--- src/rtl/sig_seq_pkg.sv ---
// Shared types and constants for the signature sequence monitor.
// Optional timestamp capture is enabled by defining SIG_SEQ_TSTAMP_EN.
package sig_seq_pkg;

  typedef enum logic [1:0] {
    ST_IDLE  = 2'd0,
    ST_ARMED = 2'd1,
    ST_PASS  = 2'd2,
    ST_FAIL  = 2'd3
  } state_t;

  localparam logic [1:0] CAUSE_NONE    = 2'd0;
  localparam logic [1:0] CAUSE_TMO     = 2'd1;
  localparam logic [1:0] CAUSE_RESTART = 2'd2;

  localparam int TSTAMP_W = 32;

endpackage

--- src/rtl/sig_stab_filter.sv ---
// Masked signature compare plus the consecutive-match stability counter;
// o_adv fires on the sample that completes STABLE_CYC matching samples.
module sig_stab_filter
  import sig_seq_pkg::*;
#(
  parameter int WIDTH      = 16,
  parameter int STABLE_CYC = 2
) (
  input  logic             mclk,
  input  logic             reset_n,
  input  logic             i_en,
  input  logic             i_clr,
  input  logic [WIDTH-1:0] i_sig,
  input  logic [WIDTH-1:0] i_code,
  input  logic [WIDTH-1:0] i_mask,
  output logic             o_adv
);

  localparam int CNT_W = (STABLE_CYC > 1) ? $clog2(STABLE_CYC) : 1;
  localparam logic [CNT_W-1:0] LAST_CNT = CNT_W'(STABLE_CYC - 1);

  logic [CNT_W-1:0] r_cnt;
  logic             w_hit;

  assign w_hit = i_en && (((i_sig ^ i_code) & i_mask) == {WIDTH{1'b0}});
  assign o_adv = w_hit && (r_cnt == LAST_CNT);

  // Count consecutive hits; any miss or a completed stage restarts the count.
  always_ff @(posedge mclk) begin
    if (!reset_n) begin
      r_cnt <= '0;
    end else if (i_clr || !w_hit || o_adv) begin
      r_cnt <= '0;
    end else begin
      r_cnt <= r_cnt + CNT_W'(1);
    end
  end

endmodule

--- src/rtl/sig_seq_monitor.sv ---
// Watches a signature bus for an ordered list of codes with a per-stage timeout.
// Define SIG_SEQ_TSTAMP_EN to add per-stage advance timestamps (stage_tstamp).
module sig_seq_monitor
  import sig_seq_pkg::*;
#(
  parameter int WIDTH      = 16,
  parameter int NUM_STAGE  = 4,
  parameter int TMO_W      = 24,
  parameter int STABLE_CYC = 2
) (
  input  logic                               mclk,
  input  logic                               reset_n,
  input  logic                               start,
  input  logic                               clear,
  input  logic [WIDTH-1:0]                   sig_in,
  input  logic [WIDTH-1:0]                   sig_mask,
  input  logic [NUM_STAGE*WIDTH-1:0]         exp_codes,
  input  logic [TMO_W-1:0]                   tmo_limit,
  output logic                               busy,
  output logic                               pass,
  output logic                               fail,
  output logic [1:0]                         fail_cause,
  output logic [$clog2(NUM_STAGE+1)-1:0]     stage_idx
`ifdef SIG_SEQ_TSTAMP_EN
  ,output logic [NUM_STAGE*TSTAMP_W-1:0]     stage_tstamp
`endif
);

  localparam int IDX_W = $clog2(NUM_STAGE + 1);

  state_t           r_state, w_state_nx;
  logic [WIDTH-1:0] r_sig_q;
  logic [IDX_W-1:0] r_stage_idx, w_stage_nx, w_sel;
  logic [1:0]       r_cause, w_cause_nx;
  logic [TMO_W-1:0] r_tmo_cnt;
  logic             r_busy, r_pass, r_fail;
  logic [WIDTH-1:0] w_code;
  logic             w_armed, w_adv, w_adv_taken, w_expire, w_arm_evt;

  assign w_armed     = (r_state == ST_ARMED);
  assign w_sel       = (r_stage_idx < IDX_W'(NUM_STAGE)) ? r_stage_idx : '0;
  assign w_code      = exp_codes[int'(w_sel)*WIDTH +: WIDTH];
  assign w_adv_taken = w_adv && !start && !clear;
  assign w_expire    = w_armed && (tmo_limit != '0) && (r_tmo_cnt == tmo_limit - TMO_W'(1));
  assign w_arm_evt   = (w_state_nx == ST_ARMED) && !w_armed;

  sig_stab_filter #(
    .WIDTH      (WIDTH),
    .STABLE_CYC (STABLE_CYC)
  ) u_filter (
    .mclk    (mclk),
    .reset_n (reset_n),
    .i_en    (w_armed),
    .i_clr   (start | clear),
    .i_sig   (r_sig_q),
    .i_code  (w_code),
    .i_mask  (sig_mask),
    .o_adv   (w_adv)
  );

  // Next-state logic: clear beats start, start beats advance, advance beats timeout.
  always_comb begin
    w_state_nx = r_state;
    w_stage_nx = r_stage_idx;
    w_cause_nx = r_cause;
    if (clear) begin
      w_state_nx = ST_IDLE;
      w_stage_nx = '0;
      w_cause_nx = CAUSE_NONE;
    end else if (start) begin
      w_stage_nx = '0;
      if (w_armed) begin
        w_state_nx = ST_FAIL;
        w_cause_nx = CAUSE_RESTART;
      end else begin
        w_state_nx = ST_ARMED;
        w_cause_nx = CAUSE_NONE;
      end
    end else begin
      case (r_state)
        ST_ARMED: begin
          if (w_adv) begin
            w_stage_nx = r_stage_idx + IDX_W'(1);
            if (r_stage_idx == IDX_W'(NUM_STAGE - 1)) begin
              w_state_nx = ST_PASS;
            end else begin
              w_state_nx = ST_ARMED;
            end
          end else if (w_expire) begin
            w_state_nx = ST_FAIL;
            w_cause_nx = CAUSE_TMO;
          end else begin
            w_state_nx = ST_ARMED;
          end
        end
        // A restart-induced FAIL lasts one cycle, then the monitor re-arms itself.
        ST_FAIL: begin
          if (r_cause == CAUSE_RESTART) begin
            w_state_nx = ST_ARMED;
            w_stage_nx = '0;
            w_cause_nx = CAUSE_NONE;
          end else begin
            w_state_nx = ST_FAIL;
          end
        end
        default: begin
          w_state_nx = r_state;
        end
      endcase
    end
  end

  // Signature sample register; every compare works on this copy.
  always_ff @(posedge mclk) begin
    if (!reset_n) begin
      r_sig_q <= '0;
    end else begin
      r_sig_q <= sig_in;
    end
  end

  // State, stage index and status flags, all taken from the next-state view.
  always_ff @(posedge mclk) begin
    if (!reset_n) begin
      r_state     <= ST_IDLE;
      r_stage_idx <= '0;
      r_cause     <= CAUSE_NONE;
      r_busy      <= 1'b0;
      r_pass      <= 1'b0;
      r_fail      <= 1'b0;
    end else begin
      r_state     <= w_state_nx;
      r_stage_idx <= w_stage_nx;
      r_cause     <= w_cause_nx;
      r_busy      <= (w_state_nx == ST_ARMED);
      r_pass      <= (w_state_nx == ST_PASS);
      r_fail      <= (w_state_nx == ST_FAIL);
    end
  end

  // Per-stage timeout counter, restarted on arm and on every accepted advance.
  always_ff @(posedge mclk) begin
    if (!reset_n) begin
      r_tmo_cnt <= '0;
    end else if ((w_state_nx != ST_ARMED) || w_arm_evt || w_adv_taken) begin
      r_tmo_cnt <= '0;
    end else begin
      r_tmo_cnt <= r_tmo_cnt + TMO_W'(1);
    end
  end

  assign busy       = r_busy;
  assign pass       = r_pass;
  assign fail       = r_fail;
  assign fail_cause = r_cause;
  assign stage_idx  = r_stage_idx;

`ifdef SIG_SEQ_TSTAMP_EN
  logic [TSTAMP_W-1:0]           r_ts_cnt;
  logic [NUM_STAGE*TSTAMP_W-1:0] r_ts;

  // Cycle counter that reads k on the k-th edge after arming.
  always_ff @(posedge mclk) begin
    if (!reset_n) begin
      r_ts_cnt <= '0;
    end else if (w_arm_evt) begin
      r_ts_cnt <= '0;
    end else begin
      r_ts_cnt <= r_ts_cnt + TSTAMP_W'(1);
    end
  end

  // Capture the edge number of each advance into its stage slot.
  always_ff @(posedge mclk) begin
    if (!reset_n) begin
      r_ts <= '0;
    end else if (start) begin
      r_ts <= '0;
    end else if (w_adv_taken) begin
      for (int k = 0; k < NUM_STAGE; k++) begin
        if (r_stage_idx == IDX_W'(k)) begin
          r_ts[k*TSTAMP_W +: TSTAMP_W] <= r_ts_cnt + TSTAMP_W'(1);
        end
      end
    end
  end

  assign stage_tstamp = r_ts;
`endif

endmodule

--- config.mk ---
export PLATFORM = asap7
export DESIGN_NAME = sig_seq_monitor
export DESIGN_NICKNAME = d
export VERILOG_FILES = /design/src/rtl/sig_seq_pkg.sv /design/src/rtl/sig_stab_filter.sv /design/src/rtl/sig_seq_monitor.sv
export SDC_FILE = /design/constraint.sdc
export NUM_CORES = 1
export LEC_CHECK = 0
export ABC_AREA = 1
export BUFFER_PORTS_ARGS = -buffer_cell BUFx2_ASAP7_75t_R
export CAP_MARGIN = 5
export CORE_MARGIN = 0.5
export CORE_UTILIZATION = 30
export CORNER = TC
export DETAILED_ROUTE_END_ITERATION = 8
export GPL_TIMING_DRIVEN = 0
export HOLD_SLACK_MARGIN = 12.0
export PLACE_DENSITY_LB_ADDON = 0.15
export SKIP_LAST_GASP = 1
export SLEW_MARGIN = 20
export SYNTH_ARGS = -nofsm -noshare
export SYNTH_HDL_FRONTEND = slang
export SYNTH_SLANG_ARGS = --single-unit
--- constraint.sdc ---
# times in ps, capacitances in fF
create_clock -name mclk -period 1160 [get_ports mclk]
set_input_delay 58 -clock mclk [delete_from_list [all_inputs] [get_ports mclk]]
set_output_delay 58 -clock mclk [all_outputs]
set_load 0.5 [all_outputs]
==> results.py, run 1 <==
metrics = {
    "status": {
        "status": "finished clean",
    },
    "clocking": {
        "cts_root_buffer": "BUFx4",
        "clockBufferDepth": 2,
        "clk_latency_ps": 63,
        "cts.clk_slew.worst_paths_ps": 33,
        "htree_levels": 2,
        "post_cts.repair.setup_buffers": 0,
        "clock_sinks": 51,
        "cts_made_buffers": 5,
        "cts_tree": "done",
        "cts_resized": 0,
    },
    "sta": {
        "timing.final.crit_share_pct": 40.9,
        "drv_slew": 0,
        "tightest_slew_ps": 64.7,
        "fmax_mhz": 2110,
        "whs_ps": 26.1,
        "setup_tns_ps": 0,
        "slew_headroom_pct": 79.8,
        "hold_viol": 0,
        "rsz0062_at_grt": "no",
        "setup_viol": 0,
        "period_minus_slack_ps": 474,
        "finalClockSkew_ps": 5.13,
    },
    "drt": {
        "vias_per_cell": 6.13,
        "via_count": 5797,
        "drtIter0Drc": 49,
        "wl_m4_um": 117,
        "first_pass_iters": 3,
        "wl_per_cell_um": 1.97,
        "drc_errors": 0,
        "m2_length_um": 804,
        "wl_um": 1860,
        "dr_wl_m3_um": 885,
        "ant_nets": 0,
    },
    "power_and_ir_drop": {
        "leakagePower_nw": 80.6,
        "comb_power_share_pct": 29.3,
        "swShare_pct": 32.9,
        "power_w": 0.000118,
        "ir_worst_vdd_v": 0.000470,
        "internal_power_w": 0.0000787,
        "power.density_nw_per_um2": 1210,
        "p_clk_share_pct": 25.5,
        "power_frac_seq_pct": 45.2,
        "p_switching_w": 0.0000387,
    },
    "yosys": {
        "postSynthAreaPerCell_um2": 0.122,
        "yosys_warnings": 1,
        "syn_inst": 670,
        "async_flop_share_pct": 0,
        "ys_seq_area_share_pct": 18.2,
        "syn_nets": 794,
        "ys_ff_latch": 51,
        "ys_types": 34,
        "synth_flop_cell": "DFFHQNx1",
        "synth_area_um2": 81.9,
    },
    "floorplan": {
        "fp.dieArea_um2": 307,
        "pin_count": 132,
        "die_x_um": 17.5,
        "rows": 61,
        "start_util_pct": 30.2,
        "die_h_um": 17.5,
        "core-area_um2": 271,
    },
    "layout": {
        "final_cell_mix": "BUFx2 (150), INVx1 (94), NOR2x1 (78), OAI21x1 (73), NAND2x1 (66)",
        "n_antenna_cell": 0,
        "final_common_cell": "BUFx2",
        "final_nets": 946,
        "syn_to_final_growth_pct": 18.2,
        "drive_gt1_share_pct": 39.4,
        "postLayoutCoreUtil_pct": 35.7,
    },
    "placement": {
        "gp_congestion": 0.536,
        "portBuffers": 129,
        "dpl.hpwl_um": 1530,
    },
    "global_routing": {
        "grt_max_degree": 17,
        "grt_util_all_layers_pct": 7.61,
        "overflow": 0,
        "grt_pass1_vias": 5682,
        "grt_pass1_wl_um": 2910,
    },
    "setup_path": {
        "critPathLaunchType": "register",
        "path_class": "register to register",
        "cp.required_ps": 1210,
        "cp-end-kind": "register",
        "path_max_fanout": 10,
        "worst_ep_arrival_time_ps": 524,
        "r2r_cells": 18,
    },
    "run": {
        "maxCapViolCount": 0,
    },
    "hold_path": {
        "hold_depth": 3,
        "hold_class": "input pin to register",
    },
}
power by group through the flow:
stage               combinational, W  sequential [W]   clock, W
floorplan                  0.0000219       0.0000554          0
global placement           0.0000339       0.0000554          0
detailed placement         0.0000338       0.0000554          0
CTS                        0.0000349       0.0000532  0.0000312
global route               0.0000364       0.0000532  0.0000326
finish                     0.0000344       0.0000532  0.0000300
final cells by class:
cell class                 instances  area (um2)
fill                            1389         174
multi-input combinational        490        58.5
clock buffer                       6       0.627
inverter                         100        4.61
sequential                        51        14.9
tap                              122        3.56
clock inverter                     2       0.190
timing repair buffer             145        10.6
buffer                            29        3.95
state kept, by name (all words and copies together) (netlist names):
register,flops
stage_idx,3
r_sig_q,16
pass,1
r_state,2
fail_cause,2
u_filter.r_cnt,1
fail,1
r_tmo_cnt,24
busy,1
worst paths after layout:
kind | startpoint | end | slack [ps]
worst max-delay path | stage_idx[2] | r_tmo_cnt[15] | 686
worst min-delay path | sig_in[5] | r_sig_q[5] | 26
worst max register to register | stage_idx[2] | r_tmo_cnt[15] | 686
worst min register to register | u_filter.r_cnt | u_filter.r_cnt | 64
worst max-delay path: stages (launching register included):
cell,delay [ps]
DFFHQNx1,65
BUFx12f,25
INVx5,12
NOR2x2,33
BUFx12f,32
NAND2x1,11
AOI21x1,14
OAI21x1,12
AOI21x1,18
NOR3x1,26
NAND3x2,29
NOR2x2,18
NAND2x2,23
NOR2x1,17
NOR3x1,22
OAI21x1,14
BUFx6f,26
BUFx12f,28
NOR3x2,13
routing by layer:
layer	vias to the layer above	track usage (%)	share of wire, %
M1	2422	-	-
M2	3072	18.3	43
M3	235	15.2	48
M4	68	1.68	6.3
M5	0	1.72	2.7
M6	0	0	0
M7	-	0	0
timing repair:
action                                  in CTS  in global routing
endpoints found under the setup margin       0                  0
hold endpoints to repair                    16                  0
hold buffers                                16                  0
cells in the mapped netlist, types with 9 or more instances:
master,instances,area [um2]
INVx1,94,4.11
NOR2x1,78,6.82
OAI21x1,73,8.51
NAND2x1,66,5.77
AOI21x1,51,5.95
DFFHQNx1,51,14.9
AND2x2,35,3.06
NAND3x1,28,4.49
XOR2x2,28,4.49
NOR3x2,21,6.12
AND3x1,14,1.22
NOR3x1,14,2.25
OA21x2,14,1.43
OR3x1,13,1.14
XNOR2x2,13,2.08
OR2x2,10,0.875
BUFx3,9,0.787
logic make-up after synthesis:
family | after synthesis | synth area share (%)
compound gates | 152 | 21.4
xor+xnor | 41 | 8.03
buf+inv | 129 | 10.4
flops | 51 | 18.2
simple gates | 297 | 41.9
through the flow:
stage	setup WS, ps	std cells	cell area, um2
6_report	686	945	96.9
5_1_grt	661	945	96.9
4_1_cts	687	945	96.9
3_5_place_dp	688	921	94.9
3_3_place_gp	686	921	94.9
2_1_floorplan	738	670	81.9
Note: power is estimated with default switching activity, not from simulation.
==> run 2, diff against run 1 <==
clock period = 480 ps   (was 1160 ps; I/O delays follow)
==> results.py, run 2 (synthesized netlist as in run 1, its figures left out) <==
metrics = {
    "status": {
        "status": "finished clean",
    },
    "sta": {
        "fmax_mhz": 2190,
        "setup_viol": 0,
        "final.setup.worst_slack_ps": 23.6,
        "hold_viol": 0,
        "tightest_slew_ps": 63.3,
        "timing.final.crit_share_pct": 95.1,
        "finalClockSkew_ps": 5.15,
        "slew_headroom_pct": 80.2,
        "setup_tns_ps": 0,
        "rsz0062_at_grt": "no",
        "period_minus_slack_ps": 456,
        "drv_slew": 0,
    },
    "clocking": {
        "cts.clk_slew.worst_paths_ps": 33,
        "clock_sinks": 51,
        "htree_levels": 2,
        "cts_tree": "done",
        "cts_made_buffers": 5,
        "cts_root_buffer": "BUFx4",
        "clk_latency_ps": 63,
        "clockBufferDepth": 2,
    },
    "layout": {
        "final_common_cell": "BUFx2",
        "fill_cells": 1429,
        "top_register": "r_tmo_cnt",
        "largest_reg_flops": 24,
        "final_cells": 997,
        "postLayoutCoreUtil_pct": 37.3,
        "final_cell_mix": "BUFx2 (186), INVx1 (94), NOR2x1 (78), OAI21x1 (73), NAND2x1 (66)",
        "n_antenna_cell": 0,
        "final_nets": 998,
        "syn_to_final_growth_pct": 23.5,
        "drive_gt1_share_pct": 43.0,
    },
    "power_and_ir_drop": {
        "internal_power_w": 0.000194,
        "swShare_pct": 32.9,
        "power_frac_seq_pct": 44.4,
        "p_switching_w": 0.0000951,
        "comb_power_share_pct": 30.5,
        "p_clk_share_pct": 25.1,
        "leakagePower_nw": 87.6,
        "ir_worst_vdd_v": 0.00116,
        "power.density_nw_per_um2": 2860,
    },
    "setup_path": {
        "cp-end-kind": "register",
        "r2r_cells": 18,
        "cp.required_ps": 530,
        "critPathLaunchType": "register",
        "worst_ep_arrival_time_ps": 506,
        "path_class": "register to register",
        "path_max_fanout": 10,
    },
    "run": {
        "maxCapViolCount": 0,
    },
    "placement": {
        "gp_congestion": 0.536,
        "dpl.hpwl_um": 1530,
        "dp_slack_ps": 7.97,
        "dp_cells": 921,
        "portBuffers": 129,
    },
    "drt": {
        "wl_um": 1900,
        "wl_per_cell_um": 1.90,
        "ant_nets": 0,
        "vias_per_cell": 6.00,
        "via_count": 5985,
        "first_pass_iters": 3,
        "drtIter0Drc": 53,
        "drc_errors": 0,
    },
    "global_routing": {
        "grt_pass1_vias": 5924,
        "grt_max_degree": 17,
        "grt_pass1_wl_um": 2960,
        "grt_util_all_layers_pct": 7.71,
        "overflow": 0,
    },
    "floorplan": {
        "pin_count": 132,
        "rows": 61,
        "core-area_um2": 271,
        "die_x_um": 17.5,
        "start_util_pct": 30.2,
        "fp.dieArea_um2": 307,
        "die_h_um": 17.5,
    },
    "hold_path": {
        "hold_depth": 5,
        "hold_class": "input pin to register",
    },
}
## run 2: timing repair
action	4_1_cts	5_1_grt
setup endpoints to repair	0	20
resized for setup	0	8
hold buffers	52	0
endpoints found under the hold margin	26	0
setup buffers	0	15
## run 2: power by group through the flow
stage	Combinational, W	Sequential (W)	Clock, W
after floorplan	0.0000529	0.000134	0
after global placement	0.0000819	0.000134	0
after global routing	0.0000932	0.000129	0.0000789
after detailed placement	0.0000817	0.000134	0
after CTS	0.0000889	0.000128	0.0000753
final	0.0000882	0.000128	0.0000727
## run 2: per-stage QoR
| step | instance area, um2 | hold WS [ps] | power (W) |
|---|---|---|---|
| after floorplan | 81.9 | 30.0 | 0.000187 |
| after global placement | 94.9 | 46.7 | 0.000216 |
| after detailed placement | 94.9 | 46.8 | 0.000216 |
| after CTS | 99.5 | 14.1 | 0.000293 |
| after global routing | 101 | 14.6 | 0.000301 |
| final | 101 | 15.1 | 0.000289 |
## run 2: final timing paths
kind	from	end	slack, ps
max	stage_idx[0]	r_tmo_cnt[15]	24
min	clear	fail_cause[1]	15
max reg2reg	stage_idx[0]	r_tmo_cnt[15]	24
min reg2reg	u_filter.r_cnt	u_filter.r_cnt	64
## run 2: layer usage
layer	part of all wire, %	wire length [um]	GRT usage (%)
M6	0	0	0
M5	2.4	46	1.63
M4	6.2	117	1.59
M7	0	0	0
M2	43	823	18.6
M3	48	910	15.6
## run 2: layout make-up
type                            count  area, um2  area share [%]
Multi-Input combinational cell    490       58.5            57.8
Buffer                             29       4.17            4.12
Timing Repair Buffer              197       14.6            14.5
Clock buffer                        6      0.627           0.620
Clock inverter                      2      0.190           0.187
Sequential cell                    51       14.9            14.7
Tap cell                          122       3.56            3.52
Inverter                          100       4.61            4.56
## run 2: critical path: stages, from the launching register on
cell	delay, ps
DFFHQNx1	65
BUFx12f	26
INVx8	12
NAND2x2	23
BUFx6f	29
NAND2x1	13
AOI21x1	14
OAI21x1	13
AOI21x1	18
NOR3x1	23
NAND3x2	28
NOR2x2	17
NAND2x2	23
NOR2x1	17
NOR3x1	22
OAI21x1	14
BUFx6f	26
BUFx12f	28
NOR3x2	13
==> run 3, diff against run 2 <==
CORE_UTILIZATION = 57   (was 30)
==> results.py, run 3 (synthesized netlist as in run 1, its figures left out) <==
metrics = {
    "status": {
        "status": "finished clean",
    },
    "setup_path": {
        "cp.required_ps": 530,
        "worst_ep_arrival_time_ps": 507,
        "path_max_fanout": 10,
        "reg2reg_to": "r_tmo_cnt[16]",
        "r2r-start": "stage_idx[0]",
        "r2r_setup_slack_ps": 23,
        "critPathLaunchType": "register",
        "worstPathCellList": "BUFx12f -> INVx8 -> BUFx4f -> AND3x1 -> OA21x2 -> OAI21x1 -> AOI21x1 -> NOR2x1 -> NAND3x1 -> NOR2x2 -> NAND2x2 -> NOR2x1 -> NOR3x1 -> OAI21x1 -> BUFx6f -> BUFx12f -> NOR3x2",
        "slowest_stage": "DFFHQNx1",
        "path_class": "register to register",
        "crit_path_max_incr_delay_ps": 65,
        "r2r_cells": 17,
        "cp-end-kind": "register",
    },
    "sta": {
        "fmax_mhz": 2190,
        "drv_slew": 0,
        "timing.final.crit_share_pct": 95.2,
        "setup_tns_ps": 0,
        "final.setup.worst_slack_ps": 22.9,
        "rsz0062_at_grt": "no",
        "hold_viol": 0,
        "period_minus_slack_ps": 457,
        "slew_headroom_pct": 80.0,
        "finalClockSkew_ps": 5.60,
        "setup_viol": 0,
        "tightest_slew_ps": 64.1,
    },
    "drt": {
        "ant_nets": 0,
        "via_count": 6085,
        "drtIter0Drc": 51,
        "first_pass_iters": 4,
        "drc_errors": 0,
        "wl_um": 1710,
        "wl_per_cell_um": 1.79,
        "vias_per_cell": 6.39,
    },
    "floorplan": {
        "die_h_um": 13.0,
        "fp.dieArea_um2": 169,
        "start_util_pct": 57.8,
        "pin_count": 132,
        "rows": 44,
        "core-area_um2": 142,
        "die_x_um": 13.0,
    },
    "global_routing": {
        "grt_pass1_vias": 6182,
        "overflow": 0,
        "grt_max_degree": 18,
        "grt_pass1_wl_um": 2710,
        "grt_util_all_layers_pct": 12.8,
    },
    "clocking": {
        "cts_root_buffer": "BUFx4",
        "clk_latency_ps": 63,
        "cts_made_buffers": 5,
        "cts_tree": "done",
        "htree_levels": 2,
        "cts.clk_slew.worst_paths_ps": 33,
        "clock_sinks": 51,
        "clockBufferDepth": 2,
    },
    "hold_path": {
        "min_to": "fail",
        "min_from": "clear",
        "hold_class": "input pin to register",
        "hold_depth": 4,
    },
    "layout": {
        "drive_gt1_share_pct": 42.3,
        "final_cell_mix": "BUFx2 (186), INVx1 (94), NOR2x1 (78), OAI21x1 (73), NAND2x1 (67)",
        "syn_to_final_growth_pct": 21.4,
        "largest_reg_flops": 24,
        "top_register": "r_tmo_cnt",
        "n_antenna_cell": 0,
        "final_common_cell": "BUFx2",
        "final_nets": 988,
        "fin_area_um2": 99.5,
    },
    "power_and_ir_drop": {
        "p_switching_w": 0.0000960,
        "comb_power_share_pct": 28.6,
        "swShare_pct": 31.2,
        "power_frac_seq_pct": 41.8,
        "power.density_nw_per_um2": 3090,
        "internal_power_w": 0.000211,
        "ir_worst_vdd_v": 0.00156,
        "p_clk_share_pct": 29.6,
        "leakagePower_nw": 85.5,
    },
    "run": {
        "maxCapViolCount": 0,
    },
    "placement": {
        "dpl.hpwl_um": 1370,
        "dp_slack_ps": 15.8,
        "place_area_um2": 93.9,
        "gp_congestion": 0.588,
        "portBuffers": 129,
    },
}
run 3: power by group through the flow:
| stage | sequential, W | clock (W) | combinational (W) |
|---|---|---|---|
| after global routing | 0.000129 | 0.0000962 | 0.0000916 |
| after floorplan | 0.000134 | 0 | 0.0000529 |
| after CTS | 0.000129 | 0.0000923 | 0.0000877 |
| after global placement | 0.000134 | 0 | 0.0000795 |
| final | 0.000129 | 0.0000908 | 0.0000878 |
| after detailed placement | 0.000134 | 0 | 0.0000805 |
run 3: worst max path at each step:
stage                               end  cells past startpoint          from  slack, ps
after floorplan            r_tmo_cnt[1]                     18  stage_idx[0]         58
after global placement    r_tmo_cnt[16]                     18  stage_idx[0]         19
after detailed placement  r_tmo_cnt[18]                     18  stage_idx[0]         16
after CTS                 r_tmo_cnt[16]                     18  stage_idx[0]         14
after global routing       r_tmo_cnt[4]                     19  stage_idx[2]        0.9
final                     r_tmo_cnt[16]                     17  stage_idx[0]         23
run 3: what timing repair did:
action	in CTS	in global routing
gates resized for setup	0	3
setup buffers	0	4
hold buffers	52	0
setup endpoints to repair	0	20
endpoints found under the hold margin	23	0
run 3: stage by stage:
| step | hold slack, ps | utilization [%] | std cells | power, W |
|---|---|---|---|---|
| after CTS | 15.7 | 69.7 | 947 | 0.000308 |
| after global placement | 46.6 | 66.2 | 887 | 0.000213 |
| final | 17.2 | 70.1 | 953 | 0.000307 |
| after floorplan | 30.0 | - | 670 | 0.000187 |
| after global routing | 14.2 | 70.1 | 953 | 0.000316 |
| after detailed placement | 46.7 | 66.2 | 887 | 0.000215 |
run 3: layout make-up:
type | instances | area, um2
multi-input cells | 491 | 58.6
plain buffers | 29 | 3.98
fillers | 808 | 42.3
well taps | 88 | 2.57
inverters | 100 | 4.61
flip-flops and latches | 51 | 14.9
clock buffers | 6 | 0.948
clock inverters | 2 | 0.204
repair buffers | 186 | 13.7
run 3: metal layers:
metal	part of all wire, %	wire length, um	vias to the layer above	global-route usage [%]
M7	0	0	-	0
M6	0	0	0	0
M5	2.0	35	0	2.42
M4	8.8	150	72	2.70
M3	56	956	322	30.2
M2	33	565	3185	25.5
M1	-	-	2506	-
run 3: worst max-delay path, delay by kind of cell (launching register included):
kind,cells,cell delay [ps]
buf+inv,5,125
flops,1,65
simple gates,8,168
compound gates,4,69
